The PDK used here is IHP SG13G2 with a modified .lib file: the timing, capacitance and power values were changed, while the .lef, .gds and wire RC files are unchanged. All results below are for the modified .lib, and differ from what the original PDK gives.

File: src/rtl/axi_read_arbiter_pkg.sv
`default_nettype none
// ============================================================================
//  Module      : axi_read_arbiter_pkg
//  Description : Shared types and constants for the AXI4 read-port arbiter.
//  Revision    : 1.0 - initial release
// ============================================================================
package axi_read_arbiter_pkg;

    // Width of the address field carried in the AR record; the arbiter's
    // ADDR_WIDTH parameter must not exceed it.
    localparam int AXI_ADDR_W = 32;

    localparam logic [1:0] AXI_BURST_INCR = 2'b01;
    localparam logic [1:0] AXI_RESP_OKAY  = 2'b00;

    // One AR-channel request
    typedef struct packed {
        logic [AXI_ADDR_W-1:0] addr;
        logic [7:0]            len;
        logic [2:0]            size;
        logic [1:0]            burst;
    } axi_ar_t;

    typedef enum logic [1:0] {
        IDLE = 2'd0,
        ADDR = 2'd1,
        DATA = 2'd2
    } arb_state_t;

endpackage : axi_read_arbiter_pkg
`default_nettype wire

File: src/rtl/axi_read_arbiter_rr.sv
`default_nettype none
// ============================================================================
//  Module      : rr_arbiter
//  Description : Combinational round-robin picker. Searches upward from the
//                priority pointer with wrap; returns one-hot and binary grant.
//  Revision    : 1.0 - initial release
// ============================================================================
module rr_arbiter #(
    parameter int N     = 2,
    parameter int IDX_W = 1
) (
    input  logic [N-1:0]     i_req,
    input  logic [IDX_W-1:0] i_ptr,
    output logic [N-1:0]     o_gnt,
    output logic [IDX_W-1:0] o_gnt_idx,
    output logic             o_any_req
);

    logic             w_found;
    logic [IDX_W-1:0] w_j;

    // First asserted request at or after the pointer wins
    always_comb begin
        o_gnt     = '0;
        o_gnt_idx = '0;
        w_found   = 1'b0;
        w_j       = '0;
        for (int k = 0; k < N; k++) begin
            w_j = IDX_W'((int'(i_ptr) + k) % N);
            if (!w_found && i_req[w_j]) begin
                w_found      = 1'b1;
                o_gnt[w_j]   = 1'b1;
                o_gnt_idx    = w_j;
            end
        end
    end

    assign o_any_req = |i_req;

endmodule : rr_arbiter
`default_nettype wire

File: src/rtl/axi_read_arbiter.sv
`default_nettype none
// ============================================================================
//  Module      : axi_read_arbiter
//  Description : Shares one AXI4 read port among NUM_REQ masters. Round-robin
//                grant, one burst outstanding, grant held from AR accept to
//                the final R beat. Sticky protocol_err on beat-count mismatch.
//  Revision    : 1.0 - initial release
// ============================================================================
module axi_read_arbiter
    import axi_read_arbiter_pkg::*;
#(
    parameter int NUM_REQ    = 2,
    parameter int ADDR_WIDTH = 32,
    parameter int DATA_WIDTH = 32
) (
    input  logic                          clk,
    input  logic                          rst,
    input  logic [NUM_REQ*ADDR_WIDTH-1:0] req_araddr,
    input  logic [NUM_REQ*8-1:0]          req_arlen,
    input  logic [NUM_REQ*3-1:0]          req_arsize,
    input  logic [NUM_REQ*2-1:0]          req_arburst,
    input  logic [NUM_REQ-1:0]            req_arvalid,
    output logic [NUM_REQ-1:0]            req_arready,
    output logic [DATA_WIDTH-1:0]         req_rdata,
    output logic [1:0]                    req_rresp,
    output logic                          req_rlast,
    output logic [NUM_REQ-1:0]            req_rvalid,
    input  logic [NUM_REQ-1:0]            req_rready,
    output logic [ADDR_WIDTH-1:0]         m_araddr,
    output logic [7:0]                    m_arlen,
    output logic [2:0]                    m_arsize,
    output logic [1:0]                    m_arburst,
    output logic                          m_arvalid,
    input  logic                          m_arready,
    input  logic [DATA_WIDTH-1:0]         m_rdata,
    input  logic [1:0]                    m_rresp,
    input  logic                          m_rlast,
    input  logic                          m_rvalid,
    output logic                          m_rready,
    output logic                          protocol_err
);

    localparam int IDX_W = (NUM_REQ > 1) ? $clog2(NUM_REQ) : 1;

    arb_state_t       r_state, w_state_nxt;
    axi_ar_t          r_ar, w_win_ar;
    logic             r_arvalid;
    logic [IDX_W-1:0] r_grant;
    logic [IDX_W-1:0] r_rr_ptr;
    logic [7:0]       r_beat_ctr;
    logic             r_perr;

    logic [NUM_REQ-1:0] w_gnt;
    logic [IDX_W-1:0]   w_gnt_idx;
    logic               w_any_req;
    logic               w_beat;
    logic               w_len_err;

    rr_arbiter #(
        .N     (NUM_REQ),
        .IDX_W (IDX_W)
    ) u_rr (
        .i_req     (req_arvalid),
        .i_ptr     (r_rr_ptr),
        .o_gnt     (w_gnt),
        .o_gnt_idx (w_gnt_idx),
        .o_any_req (w_any_req)
    );

    // Select the winning requester's AR fields (one-hot OR mux)
    always_comb begin
        w_win_ar = '0;
        for (int i = 0; i < NUM_REQ; i++) begin
            if (w_gnt[i]) begin
                w_win_ar.addr  = AXI_ADDR_W'(req_araddr[i*ADDR_WIDTH +: ADDR_WIDTH]);
                w_win_ar.len   = req_arlen[i*8 +: 8];
                w_win_ar.size  = req_arsize[i*3 +: 3];
                w_win_ar.burst = req_arburst[i*2 +: 2];
            end
        end
    end

    // State register
    always_ff @(posedge clk) begin
        if (rst) r_state <= IDLE;
        else     r_state <= w_state_nxt;
    end

    // Next state plus AR accept and R routing; R is blocked outside DATA
    always_comb begin
        w_state_nxt = r_state;
        req_arready = '0;
        req_rvalid  = '0;
        m_rready    = 1'b0;
        case (r_state)
            IDLE: begin
                req_arready = w_gnt;
                if (w_any_req) w_state_nxt = ADDR;
            end
            ADDR: begin
                if (m_arready) w_state_nxt = DATA;
            end
            DATA: begin
                req_rvalid[r_grant] = m_rvalid;
                m_rready            = req_rready[r_grant];
                if (m_rvalid && req_rready[r_grant] && m_rlast) w_state_nxt = IDLE;
            end
            default: w_state_nxt = IDLE;
        endcase
    end

    assign w_beat    = (r_state == DATA) && m_rvalid && m_rready;
    // Error if rlast comes early/late, or a non-last beat lands on the final count
    assign w_len_err = m_rlast ? (r_beat_ctr != r_ar.len) : (r_beat_ctr == r_ar.len);

    // AR register slice, grant bookkeeping, beat counter and sticky error
    always_ff @(posedge clk) begin
        if (rst) begin
            r_ar       <= '0;
            r_arvalid  <= 1'b0;
            r_grant    <= '0;
            r_rr_ptr   <= '0;
            r_beat_ctr <= '0;
            r_perr     <= 1'b0;
        end else begin
            if (r_state == IDLE && w_any_req) begin
                r_ar       <= w_win_ar;
                r_grant    <= w_gnt_idx;
                r_beat_ctr <= '0;
                r_arvalid  <= 1'b1;
            end
            if (r_state == ADDR && m_arready) begin
                r_arvalid <= 1'b0;
            end
            if (w_beat) begin
                r_beat_ctr <= r_beat_ctr + 8'd1;
                if (w_len_err) r_perr <= 1'b1;
                // Just-served requester drops to lowest priority
                if (m_rlast) begin
                    r_rr_ptr <= (r_grant == IDX_W'(NUM_REQ-1)) ? '0 : r_grant + IDX_W'(1);
                end
            end
        end
    end

    assign m_araddr     = ADDR_WIDTH'(r_ar.addr);
    assign m_arlen      = r_ar.len;
    assign m_arsize     = r_ar.size;
    assign m_arburst    = r_ar.burst;
    assign m_arvalid    = r_arvalid;
    assign req_rdata    = m_rdata;
    assign req_rresp    = m_rresp;
    assign req_rlast    = m_rlast;
    assign protocol_err = r_perr;

endmodule : axi_read_arbiter
`default_nettype wire

File: config.mk
export PLATFORM = ihp-sg13g2
export DESIGN_NAME = axi_read_arbiter
export DESIGN_NICKNAME = d
export VERILOG_FILES = /design/src/rtl/axi_read_arbiter_pkg.sv /design/src/rtl/axi_read_arbiter_rr.sv /design/src/rtl/axi_read_arbiter.sv
export SDC_FILE = /design/constraint.sdc
export NUM_CORES = 1
export LEC_CHECK = 0
export BUFFER_PORTS_ARGS = -buffer_cell sg13g2_buf_4
export CAP_MARGIN = 20
export CORE_ASPECT_RATIO = 1.2
export CORE_MARGIN = 35
export CORE_UTILIZATION = 33
export CTS_BUF_LIST = sg13g2_buf_2 sg13g2_buf_4 sg13g2_buf_8
export DETAILED_ROUTE_END_ITERATION = 10
export LIB_FILES = /design/modified/sg13g2_stdcell_typ_1p20V_25C.lib
export PLACE_DENSITY_LB_ADDON = 0.1
export SKIP_CTS_REPAIR_TIMING = 1
export SLEW_MARGIN = 20
export SYNTH_ARGS = -nofsm -noshare
export SYNTH_HDL_FRONTEND = slang
export SYNTH_SLANG_ARGS = --single-unit
File: constraint.sdc
create_clock -name clk -period 2.5 [get_ports clk]
set_input_delay 0.125 -clock clk [delete_from_list [all_inputs] [get_ports clk]]
set_output_delay 0.125 -clock clk [all_outputs]
set_load 0.02 [all_outputs]
File: ihp-sg13g2_excerpts/config.mk
# Excerpt of ihp-sg13g2/config.mk
# A value set with ?= is a default, which the design's own settings replace.
export DONT_USE_CELLS += \
sg13g2_lgcp_1 \
sg13g2_sighold \
sg13g2_slgcp_1 \
sg13g2_dfrbp_2
export CORE_MARGIN ?= 17.5
export PLACE_DENSITY ?= 0.65
export MIN_ROUTING_LAYER    ?= Metal2
export MAX_ROUTING_LAYER    ?= Metal5
File: ihp-sg13g2_excerpts/tech.lef
# Excerpt of ihp-sg13g2/lef/sg13g2_tech.lef
LAYER Metal1
  TYPE ROUTING ;
  DIRECTION HORIZONTAL ;
  PITCH 0.42 ;
  WIDTH 0.16 ;
END Metal1
LAYER Metal2
  TYPE ROUTING ;
  DIRECTION VERTICAL ;
  PITCH 0.48 ;
  WIDTH 0.20 ;
END Metal2
LAYER Metal3
  TYPE ROUTING ;
  DIRECTION HORIZONTAL ;
  PITCH 0.42 ;
  WIDTH 0.20 ;
END Metal3
LAYER Metal4
  TYPE ROUTING ;
  DIRECTION VERTICAL ;
  PITCH 0.48 ;
  WIDTH 0.20 ;
END Metal4
LAYER Metal5
  TYPE ROUTING ;
  DIRECTION HORIZONTAL ;
  PITCH 0.42 ;
  WIDTH 0.20 ;
END Metal5
# Excerpt of ihp-sg13g2/lef/sg13g2_stdcell.lef
SITE CoreSite
  CLASS CORE ;
  SIZE 0.48 BY 3.78 ;
END CoreSite
File: ihp-sg13g2_excerpts/setRC.tcl
# Excerpt of ihp-sg13g2/setRC.tcl
# Resistance in kohm and capacitance in pF, per um of wire. Final timing uses extracted values instead.
set_layer_rc -layer Metal2 -resistance 2.53519E-03 -capacitance 1.69121E-04
set_layer_rc -layer Metal3 -resistance 1.54329E-03 -capacitance 1.82832E-04
set_layer_rc -layer Metal4 -resistance 6.31424E-04 -capacitance 1.66454E-04
set_layer_rc -layer Metal5 -resistance 6.84051E-04 -capacitance 8.57431E-05
set_wire_rc -signal -resistance 2.07259E-03 -capacitance 1.73072E-04
set_wire_rc -clock -resistance 2.48603E-03 -capacitance 1.44812E-04
File: ihp-sg13g2_excerpts/modified/cells.lib
/* modified .lib: these are not the original PDK's values */
/* Excerpt of the modified library that the flow read. It holds, for a selection of cell families,
   the type with the most instances after synthesis. It also covers part of the worst setup path
   after synthesis. Delay tables are given for some arcs of that path, cut to the rows and columns
   near its slews and loads. Where several tables fit an arc's edges, the slowest sets its delay;
   tables that set no delay on this path are left out. The other tables are samples, cut to their
   first index points. Other cells, attributes and tables are omitted. */
/* /design/modified/sg13g2_stdcell_typ_1p20V_25C.lib (modified) */
library (sg13g2_stdcell_typ_1p20V_25C) {
  delay_model : table_lookup;
  capacitive_load_unit (1,pf);
  leakage_power_unit : "1pW";
  time_unit : "1ns";
  voltage_unit : "1V";
  nom_voltage : 1.2;
  power_lut_template (POWER_7x7ds1) {
    variable_1 : input_transition_time;
    variable_2 : total_output_net_capacitance;
  }
  lu_table_template (TIMING_DELAY_7x7ds1) {
    variable_1 : input_net_transition;
    variable_2 : total_output_net_capacitance;
  }
  power_lut_template (passive_POWER_7x1ds1) {
    variable_1 : input_transition_time;
  }
  cell (sg13g2_a221oi_1) {
    area : 14.5152;
    cell_leakage_power : 126.285;
    pin (Y) {
      direction : "output";
      function : "!((A1*A2)+(B1*B2)+C1)";
      max_capacitance : 0.3;
      timing () {
        related_pin : "A1";
        timing_sense : negative_unate;
        timing_type : combinational;
        cell_rise (TIMING_DELAY_7x7ds1) {
          index_1 ("0.0186, 0.0966");
          index_2 ("0.001, 0.0234, 0.039");
          values ( \
            "0.144167, 0.414923, 0.600643", \
            "0.182435, 0.45603, 0.642213" \
          );
        }
      }
      internal_power () {
        related_pin : "C1";
        rise_power (POWER_7x7ds1) {
          index_1 ("0.0186, 0.0966");
          index_2 ("0.001, 0.0234");
          values ( \
            "0.00352849, 0.00382433", \
            "0.00339283, 0.00359806" \
          );
        }
      }
    }
    pin (A1) {
      direction : "input";
      capacitance : 0.00195792;
    }
    pin (A2) {
      direction : "input";
      capacitance : 0.00198163;
    }
    pin (B1) {
      direction : "input";
      capacitance : 0.00193019;
    }
    pin (B2) {
      direction : "input";
      capacitance : 0.00199359;
    }
    pin (C1) {
      direction : "input";
      capacitance : 0.00188489;
    }
  }
  cell (sg13g2_and2_1) {
    area : 9.072;
    cell_leakage_power : 105.96;
    pin (X) {
      direction : "output";
      function : "(A*B)";
      max_capacitance : 0.3;
    }
    pin (A) {
      direction : "input";
      capacitance : 0.00216118;
    }
    pin (B) {
      direction : "input";
      capacitance : 0.0021557;
    }
  }
  cell (sg13g2_and3_1) {
    area : 12.7008;
    pin (X) {
      direction : "output";
      function : "(A*B*C)";
      max_capacitance : 0.3;
      timing () {
        related_pin : "A";
        timing_sense : positive_unate;
        timing_type : combinational;
        cell_rise (TIMING_DELAY_7x7ds1) {
          index_1 ("0.0186, 0.0966, 0.174, 0.3294");
          index_2 ("0.001, 0.0234, 0.039");
          values ( \
            "0.133952, 0.246607, 0.312112", \
            "0.181333, 0.294749, 0.360683", \
            "0.215825, 0.331528, 0.397495", \
            "0.265896, 0.38505, 0.451141" \
          );
        }
      }
    }
    pin (A) {
      direction : "input";
      capacitance : 0.00215536;
    }
    pin (B) {
      direction : "input";
      capacitance : 0.00213725;
    }
    pin (C) {
      direction : "input";
      capacitance : 0.00214411;
    }
  }
  cell (sg13g2_and4_2) {
    area : 16.3296;
    pin (X) {
      direction : "output";
      function : "(A*B*C*D)";
      max_capacitance : 0.6;
      timing () {
        related_pin : "D";
        timing_sense : positive_unate;
        timing_type : combinational;
        cell_rise (TIMING_DELAY_7x7ds1) {
          index_1 ("0.0186, 0.0966");
          index_2 ("0.001, 0.0468, 0.078");
          values ( \
            "0.250305, 0.397742, 0.468519", \
            "0.292934, 0.440927, 0.512171" \
          );
        }
      }
    }
    pin (A) {
      direction : "input";
      capacitance : 0.00201762;
    }
    pin (B) {
      direction : "input";
      capacitance : 0.00211869;
    }
    pin (C) {
      direction : "input";
      capacitance : 0.00211683;
    }
    pin (D) {
      direction : "input";
      capacitance : 0.00212254;
    }
  }
  cell (sg13g2_buf_1) {
    area : 7.2576;
    cell_leakage_power : 103.698;
    pin (X) {
      direction : "output";
      function : "A";
      max_capacitance : 0.3;
      timing () {
        related_pin : "A";
        timing_sense : positive_unate;
        timing_type : combinational;
        cell_rise (TIMING_DELAY_7x7ds1) {
          index_1 ("0.0186, 0.0966, 0.174");
          index_2 ("0.001, 0.0234, 0.039");
          values ( \
            "0.0521859, 0.121081, 0.166836", \
            "0.087123, 0.156689, 0.202519", \
            "0.108977, 0.179318, 0.22506" \
          );
        }
      }
      internal_power () {
        related_pin : "A";
        rise_power (POWER_7x7ds1) {
          index_1 ("0.0186, 0.0966, 0.174");
          index_2 ("0.001, 0.0234");
          values ( \
            "0.00480011, 0.00514451", \
            "0.00457216, 0.00485445", \
            "0.00460407, 0.00481116" \
          );
        }
      }
    }
    pin (A) {
      direction : "input";
      capacitance : 0.00187861;
    }
  }
  cell (sg13g2_dfrbpq_1) {
    area : 48.9888;
    cell_leakage_power : 382.887;
    pin (Q) {
      direction : "output";
      function : "IQ";
      max_capacitance : 0.3;
      timing () {
        related_pin : "CLK";
        timing_sense : non_unate;
        timing_type : rising_edge;
        cell_rise (TIMING_DELAY_7x7ds1) {
          index_1 ("0.0186, 0.0966, 0.174");
          index_2 ("0.001, 0.0234");
          values ( \
            "0.182885, 0.259221", \
            "0.226843, 0.303851", \
            "0.256876, 0.333742" \
          );
        }
      }
    }
    pin (CLK) {
      direction : "input";
      capacitance : 0.00243732;
      internal_power () {
        rise_power (passive_POWER_7x1ds1) {
          index_1 ("0.0186, 0.0966");
          values ( \
            "0.0079537, 0.00767556" \
          );
        }
      }
    }
    pin (D) {
      direction : "input";
      capacitance : 0.00124927;
    }
    pin (RESET_B) {
      direction : "input";
      capacitance : 0.00447626;
    }
    ff (IQ,IQN) {
      clear : "RESET_B'";
      clocked_on : "CLK";
      next_state : "D";
    }
  }
  cell (sg13g2_inv_1) {
    area : 5.4432;
    cell_leakage_power : 68.6735;
    pin (Y) {
      direction : "output";
      function : "!(A)";
      max_capacitance : 0.3;
      timing () {
        related_pin : "A";
        timing_sense : negative_unate;
        timing_type : combinational;
        cell_rise (TIMING_DELAY_7x7ds1) {
          index_1 ("0.0186, 0.0966, 0.174");
          index_2 ("0.001, 0.0234, 0.039");
          values ( \
            "0.0368108, 0.151965, 0.229365", \
            "0.0713018, 0.228008, 0.308492", \
            "0.0885321, 0.288244, 0.378114" \
          );
        }
      }
    }
    pin (A) {
      direction : "input";
      capacitance : 0.00226529;
    }
  }
  cell (sg13g2_mux2_1) {
    area : 18.144;
    cell_leakage_power : 229.095;
    pin (X) {
      direction : "output";
      function : "(!S*A0)+(S*A1)";
      max_capacitance : 0.3;
      timing () {
        related_pin : "A0";
        timing_sense : positive_unate;
        timing_type : combinational;
        cell_rise (TIMING_DELAY_7x7ds1) {
          index_1 ("0.0186, 0.0966, 0.174");
          index_2 ("0.001, 0.0234");
          values ( \
            "0.0855388, 0.162", \
            "0.12399, 0.200812", \
            "0.150155, 0.227944" \
          );
        }
      }
    }
    pin (A0) {
      direction : "input";
      capacitance : 0.00233566;
    }
    pin (A1) {
      direction : "input";
      capacitance : 0.00242307;
    }
    pin (S) {
      direction : "input";
      capacitance : 0.00424226;
    }
  }
  cell (sg13g2_nand4_1) {
    area : 10.8864;
    cell_leakage_power : 113.549;
    pin (Y) {
      direction : "output";
      function : "!(A*B*C*D)";
      max_capacitance : 0.3;
      timing () {
        related_pin : "D";
        timing_sense : negative_unate;
        timing_type : combinational;
        cell_fall (TIMING_DELAY_7x7ds1) {
          index_1 ("0.0186, 0.0966");
          index_2 ("0.001, 0.0234");
          values ( \
            "0.144344, 0.453949", \
            "0.189302, 0.504574" \
          );
        }
      }
    }
    pin (A) {
      direction : "input";
      capacitance : 0.0019523;
    }
    pin (B) {
      direction : "input";
      capacitance : 0.00204703;
    }
    pin (C) {
      direction : "input";
      capacitance : 0.00205977;
    }
    pin (D) {
      direction : "input";
      capacitance : 0.00203955;
    }
  }
  cell (sg13g2_nor2_1) {
    area : 7.2576;
    cell_leakage_power : 58.8757;
    pin (Y) {
      direction : "output";
      function : "!(A+B)";
      max_capacitance : 0.3;
    }
    pin (A) {
      direction : "input";
      capacitance : 0.00258458;
    }
    pin (B) {
      direction : "input";
      capacitance : 0.0024812;
    }
  }
  cell (sg13g2_nor3_2) {
    area : 16.3296;
    pin (Y) {
      direction : "output";
      function : "!(A+B+C)";
      max_capacitance : 0.6;
      timing () {
        related_pin : "C";
        timing_sense : negative_unate;
        timing_type : combinational;
        cell_rise (TIMING_DELAY_7x7ds1) {
          index_1 ("0.0186, 0.0966, 0.174, 0.3294");
          index_2 ("0.001, 0.0468");
          values ( \
            "0.0685209, 0.375218", \
            "0.102901, 0.418602", \
            "0.124011, 0.463903", \
            "0.153014, 0.551756" \
          );
        }
      }
    }
    pin (A) {
      direction : "input";
      capacitance : 0.00489574;
    }
    pin (B) {
      direction : "input";
      capacitance : 0.00488903;
    }
    pin (C) {
      direction : "input";
      capacitance : 0.00473607;
    }
  }
  cell (sg13g2_o21ai_1) {
    area : 9.072;
    cell_leakage_power : 149.435;
    pin (Y) {
      direction : "output";
      function : "!((A1+A2)*B1)";
      max_capacitance : 0.3;
      timing () {
        related_pin : "A1";
        timing_sense : negative_unate;
        timing_type : combinational;
        cell_rise (TIMING_DELAY_7x7ds1) {
          index_1 ("0.0186, 0.0966, 0.174");
          index_2 ("0.001, 0.0234, 0.039");
          values ( \
            "0.103604, 0.346622, 0.513025", \
            "0.14779, 0.39685, 0.563692", \
            "0.17652, 0.439836, 0.607288" \
          );
        }
      }
    }
    pin (A1) {
      direction : "input";
      capacitance : 0.00225894;
    }
    pin (A2) {
      direction : "input";
      capacitance : 0.0022382;
    }
    pin (B1) {
      direction : "input";
      capacitance : 0.00215045;
    }
  }
  cell (sg13g2_or4_1) {
    area : 14.5152;
    cell_leakage_power : 70.7421;
    pin (X) {
      direction : "output";
      function : "(A+B+C+D)";
      max_capacitance : 0.3;
      timing () {
        related_pin : "A";
        timing_sense : positive_unate;
        timing_type : combinational;
        cell_rise (TIMING_DELAY_7x7ds1) {
          index_1 ("0.0186, 0.0966");
          index_2 ("0.001, 0.0234, 0.039");
          values ( \
            "0.098623, 0.200299, 0.264809", \
            "0.16152, 0.262972, 0.327504" \
          );
        }
      }
    }
    pin (A) {
      direction : "input";
      capacitance : 0.00191501;
    }
    pin (B) {
      direction : "input";
      capacitance : 0.00184789;
    }
    pin (C) {
      direction : "input";
      capacitance : 0.00182365;
    }
    pin (D) {
      direction : "input";
      capacitance : 0.00176289;
    }
  }
  cell (sg13g2_tiehi) {
    area : 7.2576;
    cell_leakage_power : 42.3883;
    pin (L_HI) {
      direction : "output";
      function : "1";
    }
  }
  cell (sg13g2_xor2_1) {
    area : 14.5152;
    cell_leakage_power : 210.691;
    pin (X) {
      direction : "output";
      function : "(A^B)";
      max_capacitance : 0.3;
      timing () {
        related_pin : "B";
        timing_sense : positive_unate;
        timing_type : combinational;
        when : "!A";
        cell_fall (TIMING_DELAY_7x7ds1) {
          index_1 ("0.0186, 0.0966, 0.174, 0.3294");
          index_2 ("0.001, 0.0234");
          values ( \
            "0.13764, 0.241189", \
            "0.190703, 0.296708", \
            "0.226836, 0.335509", \
            "0.278064, 0.39204" \
          );
        }
      }
    }
    pin (A) {
      direction : "input";
      capacitance : 0.00488348;
    }
    pin (B) {
      direction : "input";
      capacitance : 0.00436527;
    }
  }
}
The following results are with the modified .lib, not the original.
Use of the excerpt's cells after synthesis --
Cells by type:
- buf_1 | count 64, area 464.5 um^2
- dfrbpq_1 | count 59, area 2890.3 um^2
- nor2_1 | count 55, area 399.2 um^2
- a221oi_1 | count 46, area 667.7 um^2
- xor2_1 | count 11, area 159.7 um^2
- nand4_1 | count 5, area 54.4 um^2
- and2_1 | count 5, area 45.4 um^2
- inv_1 | count 4, area 21.8 um^2
- mux2_1 | count 3, area 54.4 um^2
- and3_1 | count 3, area 38.1 um^2
- o21ai_1 | count 3, area 27.2 um^2
- and4_2 | count 1, area 16.3 um^2
- nor3_2 | count 1, area 16.3 um^2
- or4_1 | count 1, area 14.5 um^2
- tiehi | count 1, area 7.3 um^2
- types not in the excerpt (11) | count 76, area 698.5 um^2
- all cells | count 338, area 5575.6 um^2

Slew, load and delay along the worst setup path after synthesis --
No wires, ideal clock.
Start of the path: path type flip-flop to flip-flop, launch clock arrival 0.0000 ns
Arc by arc:
- dfrbpq_1 | pins CLK to Q, transitions rise to rise, input slew 0.0000 ns, load capacitance 0.0205 pF, cell delay 0.2388 ns, output arrival 0.2388 ns
- and3_1 | pins A to X, transitions rise to rise, input slew 0.1077 ns, load capacitance 0.0046 pF, cell delay 0.2047 ns, output arrival 0.4435 ns
- and4_2 | pins D to X, transitions rise to rise, input slew 0.0598 ns, load capacitance 0.0108 pF, cell delay 0.3046 ns, output arrival 0.7481 ns
- nand4_1 | pins D to Y, transitions rise to fall, input slew 0.0868 ns, load capacitance 0.0043 pF, cell delay 0.2300 ns, output arrival 0.9780 ns
- xor2_1 | pins B to X, transitions fall to fall, input slew 0.1652 ns, load capacitance 0.0046 pF, cell delay 0.2401 ns, output arrival 1.2181 ns
- nor3_2 | pins C to Y, transitions fall to rise, input slew 0.1233 ns, load capacitance 0.0012 pF, cell delay 0.1119 ns, output arrival 1.3300 ns
At the end point: data arrival time 1.3300 ns, data required time 2.3372 ns, setup slack 1.0072 ns

The following results are with the modified .lib, not the original.
==> Implementation_results.wiki <==
{| class="wikitable"
! Metric !! Value
|-
| Sequential element share of the synthesized area || 51.8%
|-
| Critical path start-end classification || register to register
|-
| Accumulated negative setup slack || 0 ns
|-
| Beginning of the worst register-to-register path || r_beat_ctr[1]
|-
| Vias in the first global route || 3264
|-
| Headroom to the max-slew limit || 89.9%
|-
| Initial standard-cell utilization of the core || 34.6%
|-
| Gate count of the mapped netlist || 338
|-
| Remaining routing DRC violations || 0
|-
| Combinational family with the most area after synthesis || simple AND/OR/NAND/NOR gates
|-
| Skew final || 0.00490 ns
|-
| Max Fclk || 0.590 GHz
|-
| List of most frequent post-synthesis cells || buf_1 (64), dfrbpq_1 (59), nor2_1 (55), nor3_1 (48), a221oi_1 (46)
|-
| Setup Slack @ Placement || 0.829 ns
|-
| Worst-path cell chain || and3_1 > and4_2 > nand4_1 > xor2_1 > nor3_2
|-
| Iteration count of the initial detailed-routing pass || 4
|-
| Maximum number of pins on one net before global-route repair || 17
|-
| Hold Crit Depth || 3
|-
| Fin nets || 678
|-
| Slowest cell on crit path || and4_2
|-
| CTS tree || done
|-
| Core area || 16100 µm²
|-
| Minimum setup slack among reg-to-reg paths || 0.81 ns
|-
| Average footprint of a synthesized cell || 16.5 µm²
|-
| Metal2 track demand over resource || 13.3%
|-
| Post-route fraction of the period consumed by the critical path || 67.8%
|-
| Share of synthesized cell area in and, or, nand and nor gates || 21.2%
|-
| Total leakage power || 0.413 µW
|-
| Most frequently used cell type in the post-synthesis netlist || buf_1
|-
| Clock Tree Buf Depth || 2
|-
| Hold violation total from the final report || 0
|-
| Count of pins on the block boundary || 220
|-
| Fraction of layout cells with a size suffix above 1 || 31.2%
|-
| Cell Area, Synth || 5580 µm²
|-
| Worst path setup slack after routing || 0.805 ns
|-
| Flops & latches, synth || 59
|-
| Result of the run || finished with violations
|-
| Number of antenna cells inserted || 0
|-
| Kind of end point of the critical path || register
|-
| Clock buffer count from CTS || 17
|-
| Routed WL || 17200 µm
|-
| Share of the synthesized netlist area taken by xor and xnor gates || 3.12%
|-
| Remaining antenna violation count || 0
|-
| Utilization after layout || 52.5%
|-
| Worst hold-check path type || primary input to register
|-
| Wire length of the first global-routing pass || 24800 µm
|-
| Metal2 layer wirelength in the final routing || 8940 µm
|-
| Full die area || 40100 µm²
|-
| Measured slew at the worst slew-check pin || 0.254 ns
|-
| Unrepaired setup endpoints after global routing || false
|-
| Setup violations, final || 0
|-
| Final Wtd Congestion || 0.582
|-
| R2R cell count || 5
|-
| Metal3 routed wirelength || 8010 µm
|-
| Top FF cell, synth || dfrbpq_1
|-
| FILL cells || 925
|-
| Die Y-Extent || 212 µm
|-
| Metal4 usage in global routing || 0.261%
|-
| Clock Root Buffer || buf_4
|-
| Kind of start point of the critical path || register
|-
| Violated checks || fanout limit
|-
| Sink count of the clock tree || 59
|-
| Top area cells in the synthesized netlist || dfrbpq_1 (52%), a221oi_1 (12%), buf_1 (8.3%)
|-
| Fraction of synthesized cell area taken by the top area cell type || 51.8%
|-
| Global router's overall resource usage || 5.72%
|-
| CTS H-tree lvls || 4
|-
| Overall overflow remaining after global route || 0
|-
| Detailed-route wire length per cell || 31.4 µm
|-
| Longest individual stage delay on the worst path || 0.34 ns
|-
| Pins over their fanout limit || 1
|-
| Share of the synthesized area in compound gates (AO/OA/AOI/OAI) || 14.0%
|-
| Power Dens Cells || 247 nW/µm²
|-
| Post-route minimum period || 1.69 ns
|-
| Terminus of the critical flop-to-flop path || r_beat_ctr[6]
|-
| DRC violation total after the first TritonRoute iteration || 119
|-
| Number of max-slew violations in the final report || 0
|-
| Maximum ir drop on the vdd rail || 0.00274 V
|-
| P&R area growth vs syn || 52.0%
|-
| Number of input and output port buffers inserted || 151
|-
| Die W || 189 µm
|-
| Worst-path clk slew || 0.03 ns
|-
| Multiplexer share of the synthesized area || 0.976%
|-
| Hpwl dp || 14800 µm
|-
| Synth warn || 1
|-
| Endpoint, Worst Hold || protocol_err
|-
| Detail-routed via count per cell || 5.41
|-
| Tapcells inserted || 0
|-
| Largest area contributor in the synthesized netlist || dfrbpq_1
|-
| WP data required || 2.66 ns
|-
| Row Count || 36
|-
| Metal3 track demand over resource in global routing || 9.69%
|-
| Number of distinct standard cells referenced by the synthesized netlist || 26
|-
| Routing layer with the top usage in global route || Metal2
|-
| Clock insertion delay at the later pin of the skew report || 0.32 ns
|-
| Detail Route Metal4 WL || 247 µm
|-
| Max cap viols || 0
|-
| Maximum fanout count along the critical path || 6
|-
| Startpoint of the tightest hold check path || m_rlast
|-
| Worst endpoint data arrival time || 1.85 ns
|-
| Number of antenna violations at the first check in global routing || 0
|-
| Overall via count from detail_route || 2962
|}
-- stage by stage --
| step | cell area (µm²) | power [µW] | hold slack, ns | std cells |
|---|---|---|---|---|
| finish | 8470 | 2090 | 0.0975 | 548 |
| global route | 8470 | 2220 | 0.0933 | 548 |
| CTS | 8440 | 2130 | -0.00835 | 546 |
| detailed placement | 8020 | 1450 | 0.250 | 524 |
| global placement | 8020 | 1450 | 0.250 | 524 |
| floorplan | 6000 | 1240 | 0.237 | 396 |
-- layer usage --
layer   part of all wire, %  up-vias
Metal5                    0        -
Metal1                    -     1599
Metal2                   52     1315
Metal4                  1.4        0
Metal3                   47       48
-- registers in the layout, indices dropped and copies added (netlist names) --
signal	flops
m_araddr	32
m_arlen	8
r_beat_ctr	8
m_arsize	3
m_arburst	2
r_state	2
m_arvalid	1
protocol_err	1
r_grant	1
r_rr_ptr	1
-- cells by family after synthesis --
logic type | after synthesis
compound gates | 58
mux | 3
other cells | 1
simple gates | 137
buf+inv | 68
flops | 59
xor+xnor | 12
-- where the power goes --
| part | total [µW] | internal (µW) | switching (µW) |
|---|---|---|---|
| Sequential | 1030 | 1000 | 32.2 |
| Combinational | 405 | 190 | 214 |
| Clock | 656 | 407 | 248 |
-- area by class of cell --
| class | instances | area [µm²] | area share, % |
|---|---|---|---|
| sequential | 59 | 2890 | 34.1 |
| multi-input combinational | 210 | 2190 | 25.9 |
| timing repair buffer | 194 | 2520 | 29.8 |
| inverter | 4 | 21.8 | 0.257 |
| tie | 59 | 428 | 5.05 |
| clock inverter | 5 | 27.2 | 0.321 |
| clock buffer | 17 | 392 | 4.63 |
-- worst max path at each step --
stage	start	end	slack, ns	cells after the start
global placement	r_beat_ctr[0]	r_beat_ctr[6]	0.87	5
floorplan	r_beat_ctr[0]	r_beat_ctr[6]	1.01	5
CTS	r_beat_ctr[0]	r_beat_ctr[6]	0.80	5
detailed placement	r_state[1]	r_beat_ctr[6]	0.83	5
global route	r_state[0]	m_araddr[1]	0.69	6
finish	r_beat_ctr[1]	r_beat_ctr[6]	0.81	5
-- worst max-delay path, delay by kind of cell, from the launching register on --
family,cells,cell delay (ns)
XOR/XNOR,1,0.27
AND/OR/NAND/NOR,4,0.99
flip-flops,1,0.27
-- cells in the final DEF (no fill, tap or decap), types with 3 or more instances in the layout --
cell type and count:
nand2b_1 3, and2_1 5, o21ai_1 3, nor2_1 55
buf_1 41, xor2_1 11, nand2_1 5, nand4_1 5
dfrbpq_1 59, nand3_1 4, buf_4 152, nor3_1 48
a21oi_1 8, inv_1 9, tiehi 59, a221oi_1 46
and3_1 3, mux2_1 3, buf_8 16
Power figures use the tool's default switching activity.
